`src/rtl/neurex_ctrl_pkg.sv`:
```
// Shared types and defaults for the tile compute controller: FSM state
// encoding, default parameter widths and the tile-index width helper.
package neurex_ctrl_pkg;

  localparam int DEF_DATA_WIDTH = 16;
  localparam int DEF_ADDR_WIDTH = 16;
  localparam int DEF_SYS_ROW    = 16;
  localparam int DEF_MAX_TILES  = 8;

  typedef enum logic [2:0] {
    S_IDLE,
    S_W_FILL,
    S_COMPUTE,
    S_WAIT_W,
    S_DONE
  } ctrl_state_t;

  // Width of a tile count/index able to hold 0..max_tiles.
  function automatic int calc_tw(input int max_tiles);
    return $clog2(max_tiles + 1);
  endfunction

endpackage

```
`src/rtl/accum_addr_gen.sv`:
```
// Accumulator row counter and write-address generator.
// The counter steps once per valid psum row and wraps after num_row-1.
// base is the value the job base address will hold in the following cycle,
// so addr always equals base + counter without an extra cycle of lag.
module accum_addr_gen
  import neurex_ctrl_pkg::*;
#(
  parameter int DATA_WIDTH = DEF_DATA_WIDTH,
  parameter int ADDR_WIDTH = DEF_ADDR_WIDTH
) (
  input  logic                  clk,
  input  logic                  rstn,
  input  logic                  clr,
  input  logic                  inc,
  input  logic [DATA_WIDTH-1:0] num_row,
  input  logic [ADDR_WIDTH-1:0] base,
  output logic [ADDR_WIDTH-1:0] addr
);

  logic [DATA_WIDTH-1:0] cnt_q;
  logic [DATA_WIDTH-1:0] cnt_d;

  // Next row count: clear wins, otherwise step with wrap at num_row-1.
  always_comb begin
    // NOTE: every combinational output gets a default first so no path
    // leaves it unassigned, which would otherwise infer a latch.
    cnt_d = cnt_q;
    if (clr) begin
      cnt_d = '0;
    end else if (inc) begin
      cnt_d = (cnt_q == num_row - DATA_WIDTH'(1)) ? '0 : cnt_q + DATA_WIDTH'(1);
    end
  end

  // Counter and registered address, modulo 2^ADDR_WIDTH.
  always_ff @(posedge clk) begin
    // NOTE: state updates use non-blocking assignments so every register
    // samples pre-edge values regardless of statement order.
    if (!rstn) begin
      cnt_q <= '0;
      addr  <= '0;
    end else begin
      cnt_q <= cnt_d;
      addr  <= base + ADDR_WIDTH'(cnt_d);
    end
  end

endmodule

```
`src/rtl/tile_compute_ctrl.sv`:
```
// Tile compute controller: sequences weight-tile fills (with one-tile
// prefetch into the shadow buffer), input reads and systolic passes for a
// multi-tile job, and generates accumulator write addresses.
// Optional build macro TILE_COMPUTE_CTRL_PERF_EN enables the busy-cycle
// counter on perf_cycles; without it perf_cycles is constant 0.
module tile_compute_ctrl
  import neurex_ctrl_pkg::*;
#(
  parameter int  DATA_WIDTH = DEF_DATA_WIDTH,
  parameter int  ADDR_WIDTH = DEF_ADDR_WIDTH,
  parameter int  SYS_ROW    = DEF_SYS_ROW,
  parameter int  MAX_TILES  = DEF_MAX_TILES,
  localparam int TW         = calc_tw(MAX_TILES)
) (
  input  logic                  clk,
  input  logic                  rstn,
  input  logic                  start,
  input  logic [DATA_WIDTH-1:0] num_row_in,
  input  logic [TW-1:0]         num_tile_in,
  input  logic [ADDR_WIDTH-1:0] acc_base_in,
  input  logic                  drain_done,
  input  logic                  sys_done,
  input  logic                  sys_en_out,
  output logic                  busy,
  output logic                  done,
  output logic                  fifo_in_ctrl_en,
  output logic                  fifo_out_ctrl_en,
  output logic                  mem_rd_ctrl_en,
  output logic [ADDR_WIDTH-1:0] w_offset_addr,
  output logic [ADDR_WIDTH-1:0] accum_wr_addr,
  output logic                  accum_acc,
  output logic [TW-1:0]         tile_idx,
  output logic [31:0]           perf_cycles
);

  ctrl_state_t           state_q, state_d;
  logic [DATA_WIDTH-1:0] num_row_q, num_row_d;
  logic [TW-1:0]         num_tile_q, num_tile_d;
  logic [ADDR_WIDTH-1:0] acc_base_q, acc_base_d;
  logic [TW-1:0]         tile_idx_d;
  logic                  prefetch_q, prefetch_d;
  logic                  fill_d;
  logic                  mem_rd_d;
  logic [ADDR_WIDTH-1:0] w_offset_d;
  logic                  start_ok;
  logic                  last_tile;
  logic [ADDR_WIDTH-1:0] next_fill_off;
  logic                  cnt_clr;
  logic                  cnt_inc;

  // The tile after the current one is the prefetch target.
  assign last_tile     = (tile_idx + TW'(1)) >= num_tile_q;
  assign next_fill_off = (ADDR_WIDTH'(tile_idx) + ADDR_WIDTH'(1)) * ADDR_WIDTH'(SYS_ROW);

  // Next state, job latches and next values of the pulse outputs.
  always_comb begin
    state_d    = state_q;
    num_row_d  = num_row_q;
    num_tile_d = num_tile_q;
    acc_base_d = acc_base_q;
    tile_idx_d = tile_idx;
    prefetch_d = prefetch_q;
    fill_d     = 1'b0;
    mem_rd_d   = 1'b0;
    w_offset_d = '0;
    start_ok   = 1'b0;

    case (state_q)
      S_IDLE: begin
        if (start) begin
          start_ok   = 1'b1;
          num_row_d  = num_row_in;
          num_tile_d = num_tile_in;
          acc_base_d = acc_base_in;
          tile_idx_d = '0;
          if (num_tile_in == '0 || num_row_in == '0) begin
            state_d = S_DONE;
          end else begin
            fill_d  = 1'b1;
            state_d = S_W_FILL;
          end
        end
      end
      S_W_FILL: begin
        if (drain_done) begin
          mem_rd_d = 1'b1;
          state_d  = S_COMPUTE;
          if (!last_tile) begin
            fill_d     = 1'b1;
            w_offset_d = next_fill_off;
          end
        end
      end
      S_COMPUTE: begin
        // A prefetch fill finishing mid-pass is remembered for WAIT_W.
        if (drain_done) prefetch_d = 1'b1;
        if (sys_done) begin
          if (last_tile) begin
            state_d = S_DONE;
          end else begin
            tile_idx_d = tile_idx + TW'(1);
            state_d    = S_WAIT_W;
          end
        end
      end
      S_WAIT_W: begin
        if (prefetch_q || drain_done) begin
          mem_rd_d = 1'b1;
          state_d  = S_COMPUTE;
          if (!last_tile) begin
            fill_d     = 1'b1;
            w_offset_d = next_fill_off;
          end
        end
      end
      S_DONE: begin
        state_d = S_IDLE;
      end
      default: begin
        state_d = S_IDLE;
      end
    endcase

    if (state_d == S_COMPUTE && state_q != S_COMPUTE) prefetch_d = 1'b0;
  end

  // Row counter only runs while staying in COMPUTE; it is held at 0 elsewhere.
  assign cnt_clr = (state_q != S_COMPUTE) || (state_d != S_COMPUTE);
  assign cnt_inc = sys_en_out && !cnt_clr;

  // State, job latches and registered outputs.
  always_ff @(posedge clk) begin
    if (!rstn) begin
      state_q          <= S_IDLE;
      num_row_q        <= '0;
      num_tile_q       <= '0;
      acc_base_q       <= '0;
      prefetch_q       <= 1'b0;
      tile_idx         <= '0;
      busy             <= 1'b0;
      done             <= 1'b0;
      fifo_in_ctrl_en  <= 1'b0;
      fifo_out_ctrl_en <= 1'b0;
      mem_rd_ctrl_en   <= 1'b0;
      w_offset_addr    <= '0;
      accum_acc        <= 1'b0;
    end else begin
      state_q          <= state_d;
      num_row_q        <= num_row_d;
      num_tile_q       <= num_tile_d;
      acc_base_q       <= acc_base_d;
      prefetch_q       <= prefetch_d;
      tile_idx         <= tile_idx_d;
      busy             <= (state_d != S_IDLE);
      done             <= (state_q == S_DONE);
      fifo_in_ctrl_en  <= fill_d;
      fifo_out_ctrl_en <= fill_d;
      mem_rd_ctrl_en   <= mem_rd_d;
      w_offset_addr    <= w_offset_d;
      accum_acc        <= (tile_idx_d != '0);
    end
  end

  accum_addr_gen #(
    .DATA_WIDTH(DATA_WIDTH),
    .ADDR_WIDTH(ADDR_WIDTH)
  ) u_addr_gen (
    .clk    (clk),
    .rstn   (rstn),
    .clr    (cnt_clr),
    .inc    (cnt_inc),
    .num_row(num_row_q),
    .base   (acc_base_d),
    .addr   (accum_wr_addr)
  );

`ifdef TILE_COMPUTE_CTRL_PERF_EN
  // Busy-cycle counter, restarted by each accepted job, saturating.
  always_ff @(posedge clk) begin
    if (!rstn) begin
      perf_cycles <= '0;
    end else if (start_ok) begin
      perf_cycles <= '0;
    end else if (state_q != S_IDLE && perf_cycles != '1) begin
      perf_cycles <= perf_cycles + 32'd1;
    end
  end
`else
  assign perf_cycles = '0;
`endif

endmodule

```
`config.mk`:
```
export PLATFORM = ihp-sg13g2
export DESIGN_NAME = tile_compute_ctrl
export DESIGN_NICKNAME = d
export VERILOG_FILES = /design/src/rtl/neurex_ctrl_pkg.sv /design/src/rtl/accum_addr_gen.sv /design/src/rtl/tile_compute_ctrl.sv
export SDC_FILE = /design/constraint.sdc
export NUM_CORES = 1
export LEC_CHECK = 0
export BUFFER_PORTS_ARGS = -buffer_cell sg13g2_buf_2
export CAP_MARGIN = 20
export CORE_ASPECT_RATIO = 1.5
export CORE_MARGIN = 25
export CORE_UTILIZATION = 25
export CTS_BUF_LIST = sg13g2_buf_8
export DETAILED_ROUTE_END_ITERATION = 6
export PLACE_DENSITY = 0.39
export SLEW_MARGIN = 0
export SYNTH_ARGS = -nofsm -noshare
export SYNTH_HDL_FRONTEND = slang
export SYNTH_SLANG_ARGS = --single-unit
```
`constraint.sdc`:
```
create_clock -name clk -period 3.3 [get_ports clk]
set_input_delay 0.495 -clock clk [delete_from_list [all_inputs] [get_ports clk]]
set_output_delay 0.495 -clock clk [all_outputs]
set_load 0.01 [all_outputs]
```
* After elaboration in Yosys (flattened, before gate mapping)
Index checks and enable logic that the tools add are counted.
** Storage, ports and cells
- Register bits after elaboration :: 97
- Input bits :: 42
- Output and inout bits :: 74
- Logic and storage cells :: 72
** Operators by class
- Add/sub/neg operators :: 5
- Order comparisons :: 1
- Equal/unequal tests :: 8
- Muxes and demuxes :: 29
- Bitwise logic cells :: 1
- Reduce and logical (&&, ||, !) cells :: 14
** Operators by type and width (number)
- 16-bit two-way mux :: 6
- 16-bit one-hot mux with 2 select lines :: 1
- 3-bit two-way mux :: 6
- 9-bit two-way mux :: 2
- 16-bit by 1-bit adder with 16-bit output (second input constant) :: 1
- 16-bit adder :: 1
- 16-bit == test :: 1
- 16-bit zero test :: 1
- 16-bit by 1-bit subtractor with 16-bit output (second input constant) :: 1
- 4-bit two-way mux :: 3
- 3-bit one-hot mux with 4 select lines :: 1
- 3-bit by 2-bit == test with 1-bit output (second input constant) :: 3
- 4-bit one-hot mux with 2 select lines :: 1
- 1-bit two-way mux :: 7
- 3-bit by 2-bit != test with 1-bit output (second input constant) :: 2
- 4-bit by 1-bit adder with 5-bit output (second input constant) :: 1
- 4-bit by 1-bit adder with 4-bit output (second input constant) :: 1
- 4-bit greater-or-equal comparator :: 1
- 4-bit zero test :: 1
- 2-bit AND reduction :: 2
- 4-bit nonzero test :: 1
- 3-bit by 1-bit == test with 1-bit output (second input constant) :: 1
- 3-bit == test (second input constant) :: 1
- 3-bit zero test :: 1
- 8 further kinds :: 11

* Longest topological paths before layout
Gate-level depths: netlist (run 1).
- Word-level depth :: 12
- Gate-level depth with buffers :: 16
- Mapped depth without buffers :: 13

* By module
From an unflattened synthesis (run 1), not the netlist that was laid out.
** Unflattened totals
- Cells, all modules :: 675
- Area total of the unflattened synthesis :: 10287.3 µm²
** By module, submodules not included
- accum_addr_gen :: instances 1, cells each 386, area an instance 5189.0 µm², sequential area each 1567.6 µm²
- tile_compute_ctrl :: instances 1, cells each 289, area an instance 5098.4 µm², sequential area each 2645.4 µm²

* Worst setup path after synthesis (run 1)
No wires, ideal clock.
- Path type :: input to register
- Start :: input port start
- End :: register u_addr_gen.addr[15]
- Library setup time :: 132 ps
- Arrival :: 2105 ps
- Required time :: 3168 ps
- Slack :: 1063 ps
- Cell stages on the path :: 15
- Buffers on the path :: 2
- Cell sequence :: nand2b_1 -> buf_4 -> nor2_2 -> mux2_1 -> buf_1 -> mux2_1 -> a22oi_1 -> o21ai_1 -> a22oi_1 -> o21ai_1 -> a221oi_1 -> a21oi_1 -> nor3_2 -> a21o_1 -> nand4_1
** On the way
- Word-level cells in the longest chain between the ends :: 9
- Elaborated cells on any way between the ends :: 11
- Those cells by class :: add/sub (1); eq/ne (1); mux (6); reduce/logical (3)
** Ends and longest elaborated chain
- start, declared :: line tile_compute_ctrl.sv:17 : input logic start,
- 3-bit two-way mux :: line tile_compute_ctrl.sv:70 : if (start) begin
- 3-bit one-hot mux with 4 select lines :: line tile_compute_ctrl.sv:68 : case (state_q)
- 3-bit by 2-bit != test with 1-bit output :: line tile_compute_ctrl.sv:128 : assign cnt_clr = (state_q != S_COMPUTE) || (state_d != S_COMPUTE);
- 1-bit logical OR :: line tile_compute_ctrl.sv:128
- 1-bit zero test :: line tile_compute_ctrl.sv:129 : assign cnt_inc = sys_en_out && !cnt_clr;
- 1-bit logical AND :: line tile_compute_ctrl.sv:129
- 16-bit two-way mux :: line accum_addr_gen.sv:30 : end else if (inc) begin
- 16-bit two-way mux :: line accum_addr_gen.sv:28 : if (clr) begin
- 16-bit adder * :: line accum_addr_gen.sv:44 : addr <= base + ADDR_WIDTH'(cnt_d);
- end signal, assigned :: line accum_addr_gen.sv:44
- end, declared :: line accum_addr_gen.sv:17 : output logic [ADDR_WIDTH-1:0] addr
Every way passes the cells marked *; elsewhere a longest branch is shown, timed or not.
A chain may end at the register's enable or synchronous reset.

* Final worst setup path (run 1)
Same ends and word-level chain as after synthesis.

==> impl_summary.log, run 1 <==
INFO  metric outcome = complete, but fails checks
INFO  metric violations = max-fanout violations
INFO  metric fin_skew = 0.00365 ns
INFO  metric syn_to_final_growth = 14.7%
INFO  metric critical-path-top-delay-family = compound AO/OA/AOI/OAI gates
INFO  metric ioPinCount = 116
INFO  metric synth.yosys.seq_area_share = 0.411
INFO  metric power_per_cell_area = 209 mW/mm²
INFO  metric clk_latency = 0.24 ns
INFO  metric place_hpwl = 19.7 mm
INFO  metric synthesis.instances = 709
INFO  metric worst_r2r_startpoint = state_q[0]
INFO  metric timing.hold.worst_endpoint = num_tile_q[3]
INFO  metric critical_path.endpoint_type = flop
INFO  metric core_region_area = 0.0405 mm²
INFO  metric vias_per_cell = 5.44
INFO  metric route.antenna.remaining_nets = 0
INFO  metric synth_compound_area_frac = 0.119
INFO  metric critical_path_class = input pin to flop
INFO  metric reg2regPathDepth = 15
INFO  metric num_tap_cells = 0
INFO  metric maxSlewViolCount = 0
INFO  metric tritoncts_clock_tree = built
INFO  metric synth_comb_area_leader = simple AND/OR/NAND/NOR gates
INFO  metric max_freq = 384 MHz
INFO  metric cp_max_fo = 8
INFO  metric die_height = 298 µm
INFO  metric hold_viol_final = 0
INFO  metric filler_cell_count = 2844
INFO  metric cp_data_required_time = 3.41 ns
INFO  metric holdCritPathClass = flop to flop
INFO  metric wirelength = 23.9 mm
INFO  metric cp_num_buf_inv = 2
INFO  metric synth_simple_gate_area_frac = 0.270
INFO  metric grt_first_pass_wirelength = 36.3 mm
INFO  metric drt-pass1-iter-count = 5
INFO  metric synth.ff_latch_count = 86
INFO  metric cts_inserted_buffers = 17
INFO  metric number_of_antenna_violations_at_the_first_check_in_global_routing = 0
INFO  metric setup_repair_after_global_routing_missed_its_margin = no
INFO  metric worst_slew_margin_rel = 0.818
INFO  metric routabilityCongestion = 0.505
INFO  metric sequence_of_cells_on_the_critical_path = buf_2 -> nor2b_1 -> nand2_1 -> buf_1 -> a21oi_1 -> nand4_1 -> o21ai_1 -> o21ai_1 -> a22oi_1 -> o21ai_1 -> a221oi_1 -> a21oi_1 -> nor3_2 -> a21o_1 -> nand4_1
INFO  metric post-route-drc-count = 0
INFO  metric cts_hold_buf = 0
INFO  metric fanout_violations = 1
INFO  metric final_layout_size_suffix_gt1_frac = 0.113
INFO  metric total_die_area = 0.0642 mm²
INFO  metric synth.mux.area_fraction = 0.0283
INFO  metric worstReg2RegEnd = u_addr_gen.addr[15]
INFO  metric cts.repair_timing.setup_buffer_count = 0
INFO  metric post_synth_instance_area = 0.0103 mm²
INFO  metric synth_warnings = 1
INFO  metric post_cts.resized_instances = 0
INFO  metric regToRegSetupSlack = 0.74 ns
INFO  metric vdd_drop_max = 3.43 mV
INFO  metric power.leakage = 1810 nW
INFO  metric hold_path_startpoint = num_tile_q[3]
INFO  metric cpMaxStageDelayCell = sg13g2_nor2b_1
INFO  metric fin_setup_tns = 0 ns
INFO  metric post_synth_xor_area_fraction = 0.0835
INFO  metric synth.lib_cells_used.distinct = 37
INFO  metric first_iter_violations = 259
INFO  metric critical_path.most_common_cell = sg13g2_o21ai_1
INFO  metric avgRoutedWirePerCell = 27.1 µm
INFO  metric clock-sinks = 86
INFO  metric standard_cell_row_count = 65
INFO  metric initial_core_utilization = 0.254
INFO  metric setup-violations-final = 0
INFO  metric clk_root_buffer_cell = sg13g2_buf_8
INFO  metric data_arrival_time_of_the_worst_path = 2.71 ns
INFO  metric maxCapViolations = 0
INFO  metric n_antenna_cell = 0
INFO  metric final_net_count = 918
INFO  metric period_utilization_post_route = 0.789
INFO  metric grtUsageTotal = 0.0514
INFO  metric slew_at_the_pin_with_the_worst_max_slew_slack = 0.457 ns
INFO  metric grt_overflow_total = 0
INFO  metric clkTransAtPathRegs = 0.03 ns
INFO  metric tot_pwr = 2.46 mW
INFO  metric via_count_of_the_first_global_routing_pass = 5126
INFO  metric die_w = 215 µm
INFO  metric final.setup.worst_slack = 0.696 ns
INFO  metric final_util = 0.291
INFO  metric nature_of_the_critical_path_startpoint = input pin
INFO  metric grt_start_max_net_pins = 17
INFO  metric place.port_buffers = 72
INFO  metric post-route-min-period = 2.60 ns
INFO  metric cts.htree.levels = 4
INFO  metric synthesis.area_per_instance = 14.5 µm²
INFO  metric timing.critical_path.slowest_cell_delay = 0.34 ns
INFO  metric min_delay_path_depth = 2
INFO  metric dr_total_vias = 4813
INFO  metric ctsLongestPathBuffers = 2
INFO  metric preCtsSetupSlack = 0.412 ns
[routing by layer]
metal | vias up | track usage | wire [µm]
Metal1 | 2639 | - | -
Metal2 | 2133 | 0.137 | 14000
Metal3 | 39 | 0.0743 | 9740
Metal4 | 2 | 0 | 164
Metal5 | - | 0 | 9
[worst max path at each step]
stage	from	endpoint	slack (ns)	depth (start not counted)
final	start	u_addr_gen.addr[15]	0.70	15
after global routing	start	u_addr_gen.addr[15]	0.38	15
after CTS	state_q[0]	u_addr_gen.addr[15]	0.66	15
after detailed placement	start	u_addr_gen.addr[15]	0.41	15
after global placement	start	u_addr_gen.addr[15]	0.45	15
after floorplan	start	u_addr_gen.addr[15]	1.06	15
[cells in the final DEF (no fill, tap or decap), types with 2 or more instances in the layout]
| cell | instances |
|---|---|
| sg13g2_nor2_1 | 80 |
| sg13g2_nor3_2 | 2 |
| sg13g2_buf_2 | 72 |
| sg13g2_a22oi_1 | 7 |
| sg13g2_nor2_2 | 4 |
| sg13g2_xnor2_1 | 47 |
| sg13g2_xor2_1 | 12 |
| sg13g2_or2_1 | 14 |
| sg13g2_nor3_1 | 15 |
| sg13g2_nor4_2 | 2 |
| sg13g2_nor2b_1 | 11 |
| sg13g2_or4_1 | 6 |
| sg13g2_and4_1 | 4 |
| sg13g2_o21ai_1 | 37 |
| sg13g2_mux2_1 | 16 |
| sg13g2_nand3b_1 | 2 |
| sg13g2_nand4_1 | 15 |
| sg13g2_dfrbpq_1 | 86 |
| sg13g2_a21oi_2 | 2 |
| sg13g2_inv_1 | 30 |
| sg13g2_nand2b_1 | 16 |
| sg13g2_tiehi | 86 |
| sg13g2_nand3_1 | 30 |
| sg13g2_a21oi_1 | 58 |
| sg13g2_and3_1 | 4 |
| sg13g2_and2_1 | 21 |
| sg13g2_a21o_1 | 12 |
| sg13g2_nor4_1 | 12 |
| sg13g2_or3_1 | 3 |
| sg13g2_tielo | 43 |
| sg13g2_a221oi_1 | 7 |
| sg13g2_buf_1 | 37 |
| sg13g2_buf_8 | 17 |
| sg13g2_nand2_1 | 73 |
[final cells by class]
type	instances	area (µm²)	share of cell area
clock buffer	17	401	0.0341
clock inverter	10	54.4	0.00462
inverter	20	109	0.00925
multi-input combinational	513	5140	0.436
sequential	86	4210	0.358
tie	129	936	0.0795
timing repair buffer	109	922	0.0783
[where the power goes]
| group | switching [mW] | internal (mW) |
|---|---|---|
| clock | 0.297 | 0.385 |
| combinational | 0.170 | 0.109 |
| sequential | 0.0206 | 1.47 |
| total | 0.488 | 1.97 |
[logic make-up (layout without fill, tap and decap cells)]
family                    after synthesis  after routing
AOI/OAI and AO/OA                     123            123
xor gates and xnor gates               59             59
other                                   2            129
buffers and inverters                 108            156
muxes                                  16             16
DFF                                    86             86
and+or+nand+nor                       315            315
[metrics by stage]
stage | instance area (µm²) | hold slack, ns | cells
final | 11800 | 0.298 | 884
after global routing | 11800 | 0.324 | 884
after CTS | 11800 | 0.302 | 884
after detailed placement | 11300 | 0.292 | 857
after global placement | 11300 | 0.294 | 857
after floorplan | 11200 | 0.278 | 836
[flip-flops by register name, summed over array words and instances (netlist names), 3 cells and up]
register,cells
tile_idx,4
state_q,3
acc_base_q,16
u_addr_gen.cnt_q,16
num_row_q,16
w_offset_addr,5
u_addr_gen.addr,16
num_tile_q,4
[worst min-delay path, cell delays in order, from the launching register on]
cell	delay [ns]
sg13g2_dfrbpq_1	0.17
sg13g2_nand2_1	0.04
sg13g2_a21oi_1	0.05
[cell usage after synthesis]
cell	number	area, µm²
sg13g2_buf_2	6	54.4
sg13g2_nor4_2	2	43.5
sg13g2_buf_16	1	45.4
sg13g2_nor2b_1	11	99.8
sg13g2_dfrbpq_1	86	4210
sg13g2_and3_1	4	50.8
sg13g2_a21oi_2	2	29.0
sg13g2_nand2_1	73	530
sg13g2_xnor2_1	47	682
sg13g2_nand2b_1	16	145
sg13g2_or3_1	3	38.1
sg13g2_tiehi	1	7.26
sg13g2_tielo	1	7.26
sg13g2_nor2_2	4	43.5
sg13g2_or4_1	6	87.1
sg13g2_a21o_1	12	152
sg13g2_inv_1	20	109
sg13g2_nand4_1	15	163
sg13g2_nand2b_2	1	14.5
sg13g2_nor4_1	12	131
sg13g2_nor3_2	2	32.7
sg13g2_buf_1	72	523
sg13g2_a221oi_1	7	102
sg13g2_nor3_1	15	136
sg13g2_and4_1	4	58.1
sg13g2_a21oi_1	58	526
sg13g2_buf_8	4	94.3
sg13g2_a22oi_1	7	75.9
sg13g2_or2_1	14	127
sg13g2_buf_4	5	72.6
sg13g2_nand3_1	30	272
sg13g2_xor2_1	12	174
sg13g2_o21ai_1	37	336
sg13g2_and2_1	21	191
sg13g2_nor2_1	80	581
sg13g2_nand3b_1	2	25.4
sg13g2_mux2_1	16	290
Note: power is estimated with default switching activity, not from simulation.
==> run 2, diff against run 1 <==
--- a/config.mk
+++ b/config.mk
@@ -12,7 +12,7 @@
 export CORE_UTILIZATION = 25
 export CTS_BUF_LIST = sg13g2_buf_8
 export DETAILED_ROUTE_END_ITERATION = 6
-export PLACE_DENSITY = 0.39
+export PLACE_DENSITY = 0.4
 export SLEW_MARGIN = 0
 export SYNTH_ARGS = -nofsm -noshare
 export SYNTH_HDL_FRONTEND = slang
==> constraint.sdc (replaced) <==
create_clock -name clk -period 2.15 [get_ports clk]
set_input_delay 0.3225 -clock clk [delete_from_list [all_inputs] [get_ports clk]]
set_output_delay 0.3225 -clock clk [all_outputs]
set_load 0.01 [all_outputs]
==> impl_summary.log, run 2 (same netlist as run 1, synthesis figures left out) <==
INFO  metric final_util = 0.328 (+0.0369)
INFO  metric period_utilization_post_route = 1.03
INFO  metric fin_setup_tns = -0.132 ns (-0.132 ns)
INFO  metric max_freq = 452 MHz
INFO  metric timing.critical_path.slowest_cell_delay = 0.25 ns (-0.09 ns)
INFO  metric die_w = 215 µm (unchanged)
INFO  metric mostFrequentLayoutCell = sg13g2_buf_1
INFO  metric number_of_antenna_violations_at_the_first_check_in_global_routing = 0 (unchanged)
INFO  metric standard_cell_row_count = 65 (unchanged)
INFO  metric post-route-drc-count = 0 (unchanged)
INFO  metric outcome = complete, but fails checks
INFO  metric route.antenna.remaining_nets = 0 (unchanged)
INFO  metric holdCritPathClass = input pin to flop
INFO  metric grt_overflow_total = 0 (unchanged)
INFO  metric ioPinCount = 116 (unchanged)
INFO  metric mostFrequentLayoutCells = 163 x sg13g2_buf_1, 107 x sg13g2_buf_2, 86 x sg13g2_tiehi
INFO  metric clk_root_buffer_cell = sg13g2_buf_8
INFO  metric final_layout_size_suffix_gt1_frac = 0.156 (+0.0426)
INFO  metric filler_cell_count = 2816 (-0.98%)
INFO  metric routabilityCongestion = 0.502 (-0.53%)
INFO  metric core_region_area = 0.0405 mm² (unchanged)
INFO  metric data_arrival_time_of_the_worst_path = 2.32 ns (-0.39 ns)
INFO  metric critical_path.endpoint_type = flop
INFO  metric drt-pass1-iter-count = 5 (unchanged)
INFO  metric cp_max_fo = 3 (-5)
INFO  metric wirelength = 25.0 mm (+4.6%)
INFO  metric final.setup.worst_slack = -0.0640 ns (-0.760 ns)
INFO  metric setup_repair_after_global_routing_missed_its_margin = yes
INFO  metric place_hpwl = 20.7 mm (+4.9%)
INFO  metric violations = max-fanout violations, negative setup slack
INFO  metric post-route-min-period = 2.21 ns
INFO  metric maxCapViolations = 0 (unchanged)
INFO  metric tritoncts_clock_tree = built
INFO  metric maxSlewViolCount = 0 (unchanged)
INFO  metric critical_path_class = flop to flop
INFO  metric vdd_drop_max = 18.2 mV (+430%)
INFO  metric worst_slew_margin_rel = 0.820 (+0.00260)
INFO  metric initial_core_utilization = 0.254 (unchanged)
INFO  metric fin_skew = 0.00552 ns (+0.00187 ns)
INFO  metric finalHoldWorstSlack = 0.266 ns (-0.0327 ns)
INFO  metric n_antenna_cell = 0 (unchanged)
INFO  metric vias_per_cell = 5.10 (-6.3%)
INFO  metric total_die_area = 0.0642 mm² (unchanged)
INFO  metric grt_first_pass_wirelength = 38.0 mm (+4.6%)
INFO  metric cp_num_buf_inv = 3 (+1)
INFO  metric critical-path-top-delay-family = simple AND/OR/NAND/NOR gates
INFO  metric power.leakage = 1730 nW (-4.6%)
INFO  metric ctsLongestPathBuffers = 2 (unchanged)
INFO  metric clock-sinks = 86 (unchanged)
INFO  metric clk_latency = 0.23 ns (about the same)
INFO  metric grtUsageTotal = 0.0527 (+0.00139)
INFO  metric cts_inserted_buffers = 17 (unchanged)
INFO  metric num_tap_cells = 0 (unchanged)
INFO  metric cts_hold_buf = 0 (unchanged)
INFO  metric nature_of_the_critical_path_startpoint = flop
INFO  metric cpMaxStageDelayCell = sg13g2_or4_1
INFO  metric clkTransAtPathRegs = 0.03 ns (about the same)
INFO  metric wl_metal4 = 509 µm (+210%)
INFO  metric first_iter_violations = 321 (+24%)
INFO  metric avgRoutedWirePerCell = 23.8 µm (-12%)
INFO  metric die_height = 298 µm (unchanged)
INFO  metric slew_at_the_pin_with_the_worst_max_slew_slack = 0.451 ns (-0.00652 ns)
INFO  metric sequence_of_cells_on_the_critical_path = or4_1 -> buf_1 -> nor4_2 -> buf_2 -> nand4_1 -> nand3_1 -> and4_1 -> o21ai_1 -> a22oi_1 -> o21ai_1 -> a221oi_1 -> buf_2 -> a21oi_2 -> nor3_2 -> a21o_1 -> nand4_1
INFO  metric hold_viol_final = 0 (unchanged)
INFO  metric cp_data_required_time = 2.25 ns (-1.16 ns)
INFO  metric power_per_cell_area = 292 mW/mm² (+40%)
INFO  metric dr_total_vias = 5370 (+12%)
INFO  metric place.port_buffers = 72 (unchanged)
INFO  metric metal2Wirelength = 14.5 mm (+3.5%)
INFO  metric fanout_violations = 1 (unchanged)
INFO  metric grt_start_max_net_pins = 17 (unchanged)
INFO  metric syn_to_final_growth = 29.3%
INFO  metric cts.htree.levels = 4 (unchanged)
INFO  metric via_count_of_the_first_global_routing_pass = 5463 (+6.6%)
INFO  metric routed_length_on_metal3 = 10.0 mm (+2.7%)
INFO  metric setup-violations-final = 4 (+4)
INFO  metric final_net_count = 1087 (+18%)
run 2: cell count changes in the layout (fill, tap and decap cells not counted), moves of 4 or more:
cell,delta
sg13g2_a21oi_2,+5
sg13g2_buf_8,+4
sg13g2_buf_2,+35
sg13g2_a21oi_1,-5
sg13g2_buf_4,+4
sg13g2_buf_1,+126
run 2: worst register-to-register path, stage delays in order, from the launching register on:
cell             delay [ns]
sg13g2_dfrbpq_1        0.18
sg13g2_or4_1           0.25
sg13g2_buf_1           0.09
sg13g2_nor4_2          0.12
sg13g2_buf_2           0.12
sg13g2_nand4_1         0.11
sg13g2_nand3_1         0.07
sg13g2_and4_1          0.20
sg13g2_o21ai_1         0.10
sg13g2_a22oi_1         0.10
sg13g2_o21ai_1         0.09
sg13g2_a221oi_1        0.16
sg13g2_buf_2           0.13
sg13g2_a21oi_2         0.04
sg13g2_nor3_2          0.16
sg13g2_a21o_1          0.12
sg13g2_nand4_1         0.07
run 2: where the power goes:
| part | switching (mW) | total, mW | internal [mW] |
|---|---|---|---|
| clock | 0.461 | 1.05 | 0.590 |
| combinational | 0.301 | 0.540 | 0.239 |
| sequential | 0.0213 | 2.28 | 2.26 |
run 2: layout make-up:
class	count	area, µm²	share of cell area
Multi-Input combinational cell	513	5240	0.395
Sequential cell	86	4220	0.318
Timing Repair Buffer	278	2310	0.174
Tie cell	129	936	0.0706
Clock buffer	17	401	0.0302
Inverter	20	109	0.00821
Clock inverter	10	54.4	0.00410
run 2: path summary, 6_finish.rpt:
kind | start | endpoint | slack [ns] | depth (start not counted)
worst min-delay path | num_tile_in[0] | num_tile_q[0] | 0.27 | 3
worst max-delay path | num_row_q[8] | u_addr_gen.addr[15] | -0.06 | 16
worst min register to register | num_tile_q[3] | num_tile_q[3] | 0.30 | 2
worst max register to register | num_row_q[8] | u_addr_gen.addr[15] | -0.06 | 16
run 2: routing by layer:
| layer | global-route usage | vias to the layer above | share of wire |
|---|---|---|---|
| Metal1 | - | 2978 | - |
| Metal2 | 0.141 | 2296 | 0.58 |
| Metal3 | 0.0756 | 96 | 0.40 |
| Metal4 | 0.000403 | 0 | 0.020 |
| Metal5 | 0 | - | 0 |
run 2: what timing repair did:
action	in CTS	in global routing
resized for setup	27	13
cloned	0	0
pin swaps	31	28
endpoints found under the setup margin	12	22
setup buffers	22	9
run 2: stage by stage:
step,instance area (µm²),setup slack [ns],cells,power (mW)
4_1_cts,13200,-0.0716,1046,3.93
2_1_floorplan,11200,0.0737,836,2.63
6_report,13300,-0.0640,1053,3.88
5_1_grt,13300,-0.260,1053,4.07
3_3_place_gp,12400,-0.271,997,2.81
3_5_place_dp,12400,-0.262,997,2.81
==> run 3, diff against run 2 <==
==> constraint.sdc (replaced) <==
create_clock -name clk -period 1.8 [get_ports clk]
set_input_delay 0.27 -clock clk [delete_from_list [all_inputs] [get_ports clk]]
set_output_delay 0.27 -clock clk [all_outputs]
set_load 0.01 [all_outputs]
==> impl_summary.log, run 3 (same netlist as run 1, synthesis figures left out) <==
INFO  metric n_antenna_cell = 0 (unchanged)
INFO  metric grt_start_max_net_pins = 17 (unchanged)
INFO  metric place_hpwl = 20.8 mm (+0.75%)
INFO  metric route.antenna.remaining_nets = 0 (unchanged)
INFO  metric cts_inserted_buffers = 17 (unchanged)
INFO  metric die_height = 298 µm (unchanged)
INFO  metric initial_core_utilization = 0.254 (unchanged)
INFO  metric wl_metal4 = 282 µm (-45%)
INFO  metric critical_path_class = flop to flop
INFO  metric worstReg2RegEnd = u_addr_gen.addr[14]
INFO  metric fin_skew = 0.00638 ns (+0.000857 ns)
INFO  metric clock-sinks = 86 (unchanged)
INFO  metric grt_first_pass_wirelength = 38.8 mm (+2.3%)
INFO  metric setup_repair_after_global_routing_missed_its_margin = yes
INFO  metric die_w = 215 µm (unchanged)
INFO  metric number_of_antenna_violations_at_the_first_check_in_global_routing = 0 (unchanged)
INFO  metric slew_at_the_pin_with_the_worst_max_slew_slack = 0.245 ns (-0.206 ns)
INFO  metric core_region_area = 0.0405 mm² (unchanged)
INFO  metric reg2regPathDepth = 16 (unchanged)
INFO  metric avgRoutedWirePerCell = 23.2 µm (-2.3%)
INFO  metric metal2Wirelength = 15.3 mm (+5.2%)
INFO  metric first_iter_violations = 218 (-32%)
INFO  metric total_die_area = 0.0642 mm² (unchanged)
INFO  metric power_per_cell_area = 337 mW/mm² (+15%)
INFO  metric layoutNonFillerInstCount = 1102 (+4.7%)
INFO  metric dpl.cell_count = 1034 (+3.7%)
INFO  metric cp_num_buf_inv = 3 (unchanged)
INFO  metric tritoncts_clock_tree = built
INFO  metric final_layout_size_suffix_gt1_frac = 0.173 (+0.0176)
INFO  metric finalHoldWorstSlack = 0.209 ns (-0.0569 ns)
INFO  metric grt_overflow_total = 0 (unchanged)
INFO  metric min_delay_path_depth = 3 (unchanged)
INFO  metric regToRegSetupSlack = -0.42 ns (-0.35 ns)
INFO  metric drt-pass1-iter-count = 4 (-1)
INFO  metric routed_length_on_metal3 = 10.0 mm (+0.21%)
INFO  metric syn_to_final_growth = 34.9%
INFO  metric via_count_of_the_first_global_routing_pass = 5652 (+3.5%)
INFO  metric post-route-drc-count = 0 (unchanged)
INFO  metric final.setup.worst_slack = -0.419 ns (-0.355 ns)
INFO  metric worst_slew_margin_rel = 0.902 (+0.0821)
INFO  metric routabilityCongestion = 0.498 (-0.84%)
INFO  metric sequence_of_cells_on_the_critical_path = or4_1 -> nor4_2 -> nand4_1 -> nand3_1 -> and4_1 -> o21ai_1 -> buf_1 -> nand2_2 -> o21ai_1 -> a221oi_1 -> buf_2 -> a21oi_2 -> nor3_2 -> buf_2 -> xnor2_1 -> nor2_1
INFO  metric place.port_buffers = 72 (unchanged)
INFO  metric max_freq = 451 MHz (-0.21%)
INFO  metric mostFrequentLayoutCells = 214 x sg13g2_buf_1, 101 x sg13g2_buf_2, 86 x sg13g2_tiehi
INFO  metric final_net_count = 1136 (+4.5%)
INFO  metric nature_of_the_critical_path_startpoint = flop
INFO  metric holdCritPathClass = input pin to flop
INFO  metric vias_per_cell = 4.93 (-3.3%)
INFO  metric maxSlewViolCount = 0 (unchanged)
INFO  metric worst_r2r_startpoint = num_row_q[1]
INFO  metric standard_cell_row_count = 65 (unchanged)
INFO  metric violations = max-fanout violations, negative setup slack
INFO  metric grtUsageTotal = 0.0540 (+0.00122)
INFO  metric setup-violations-final = 11 (+7)
INFO  metric maxCapViolations = 0 (unchanged)
INFO  metric clk_root_buffer_cell = sg13g2_buf_8
INFO  metric num_tap_cells = 0 (unchanged)
INFO  metric cpMaxStageDelayCell = sg13g2_or4_1
INFO  metric dr_total_vias = 5436 (+1.2%)
INFO  metric clkTransAtPathRegs = 0.03 ns (about the same)
INFO  metric data_arrival_time_of_the_worst_path = 2.34 ns (+0.02 ns)
INFO  metric vdd_drop_max = 14.0 mV (-23%)
INFO  metric timing.critical_path.slowest_cell_delay = 0.28 ns (+0.03 ns)
INFO  metric cts.htree.levels = 4 (unchanged)
INFO  metric post-route-min-period = 2.22 ns (+0.00475 ns)
INFO  metric fanout_violations = 1 (unchanged)
INFO  metric ctsLongestPathBuffers = 2 (unchanged)
INFO  metric critical_path.endpoint_type = flop
INFO  metric period_utilization_post_route = 1.23 (+0.203)
INFO  metric cp_max_fo = 4 (+1)
INFO  metric power.leakage = 1700 nW (-1.7%)
INFO  metric mostFrequentLayoutCell = sg13g2_buf_1
INFO  metric cp_data_required_time = 1.92 ns (-0.33 ns)
INFO  metric outcome = complete, but fails checks
INFO  metric critical-path-top-delay-family = simple AND/OR/NAND/NOR gates
INFO  metric clk_latency = 0.24 ns (about the same)
INFO  metric hold_path_startpoint = num_tile_in[1]
INFO  metric hold_viol_final = 0 (unchanged)
INFO  metric filler_cell_count = 2785 (-1.1%)
INFO  metric wirelength = 25.6 mm (+2.2%)
INFO  metric timing.hold.worst_endpoint = num_tile_q[1]
INFO  metric ioPinCount = 116 (unchanged)
## run 3: cell types whose count changed in the layout (fill, tap and decap cells not counted), sizes merged
cell and delta:
buf +49
## run 3: routing by layer
metal   part of all wire  up-vias  GRT usage
Metal1                 -     3067          -
Metal2              0.60     2317      0.145
Metal3              0.39       52     0.0773
Metal4             0.011        0   0.000202
Metal5                 0        -          0
## run 3: worst register-to-register path: stages, from the launching register on
cell and delay, ns:
sg13g2_dfrbpq_2 0.19, sg13g2_or4_1 0.28, sg13g2_nor4_2 0.21, sg13g2_nand4_1 0.15, sg13g2_nand3_1 0.07, sg13g2_and4_1 0.19
sg13g2_o21ai_1 0.10, sg13g2_buf_1 0.10, sg13g2_nand2_2 0.05, sg13g2_o21ai_1 0.07, sg13g2_a221oi_1 0.15, sg13g2_buf_2 0.13
sg13g2_a21oi_2 0.04, sg13g2_nor3_2 0.13, sg13g2_buf_2 0.11, sg13g2_xnor2_1 0.08, sg13g2_nor2_1 0.04
## run 3: stage by stage
| stage | utilization | setup slack (ns) | setup TNS [ns] | power, mW | instance area, µm² |
|---|---|---|---|---|---|
| 2_1_floorplan | - | -0.185 | -0.849 | 3.16 | 11200 |
| 3_3_place_gp | 0.313 | -0.569 | -9.56 | 3.37 | 12700 |
| 6_report | 0.342 | -0.419 | -3.15 | 4.66 | 13800 |
| 5_1_grt | 0.342 | -0.565 | -6.82 | 4.88 | 13800 |
| 4_1_cts | 0.336 | -0.413 | -3.58 | 4.71 | 13600 |
| 3_5_place_dp | 0.313 | -0.551 | -9.76 | 3.36 | 12700 |
## run 3: how the worst max path moves through the flow
stage	startpoint	endpoint	cells past startpoint
floorplan	state_q[0]	u_addr_gen.addr[15]	16
global placement	start	u_addr_gen.addr[14]	16
detailed placement	sys_done	u_addr_gen.addr[15]	14
CTS	num_row_q[1]	u_addr_gen.addr[15]	15
global route	state_q[2]	u_addr_gen.addr[7]	17
finish	num_row_q[1]	u_addr_gen.addr[14]	16
## run 3: timing repair
action | CTS | global route
pin swaps | 28 | 30
endpoints found under the setup margin | 37 | 40
setup buffers | 31 | 22
hold buffers | 0 | 0
resized for setup | 49 | 36
## run 3: power breakdown
group          total, mW  internal [mW]  switching, mW
Sequential          2.73           2.70         0.0289
Combinational      0.650          0.288          0.362
Clock               1.27          0.705          0.567
## run 3: final cells by class
| type | instances | area [µm²] | share of cell area |
|---|---|---|---|
| tie cells | 129 | 936 | 0.0676 |
| clock inverters | 10 | 54.4 | 0.00393 |
| flip-flops and latches | 86 | 4230 | 0.305 |
| multi-input cells | 513 | 5330 | 0.385 |
| repair buffers | 327 | 2770 | 0.200 |
| inverters | 20 | 122 | 0.00878 |
| clock buffers | 17 | 401 | 0.0290 |
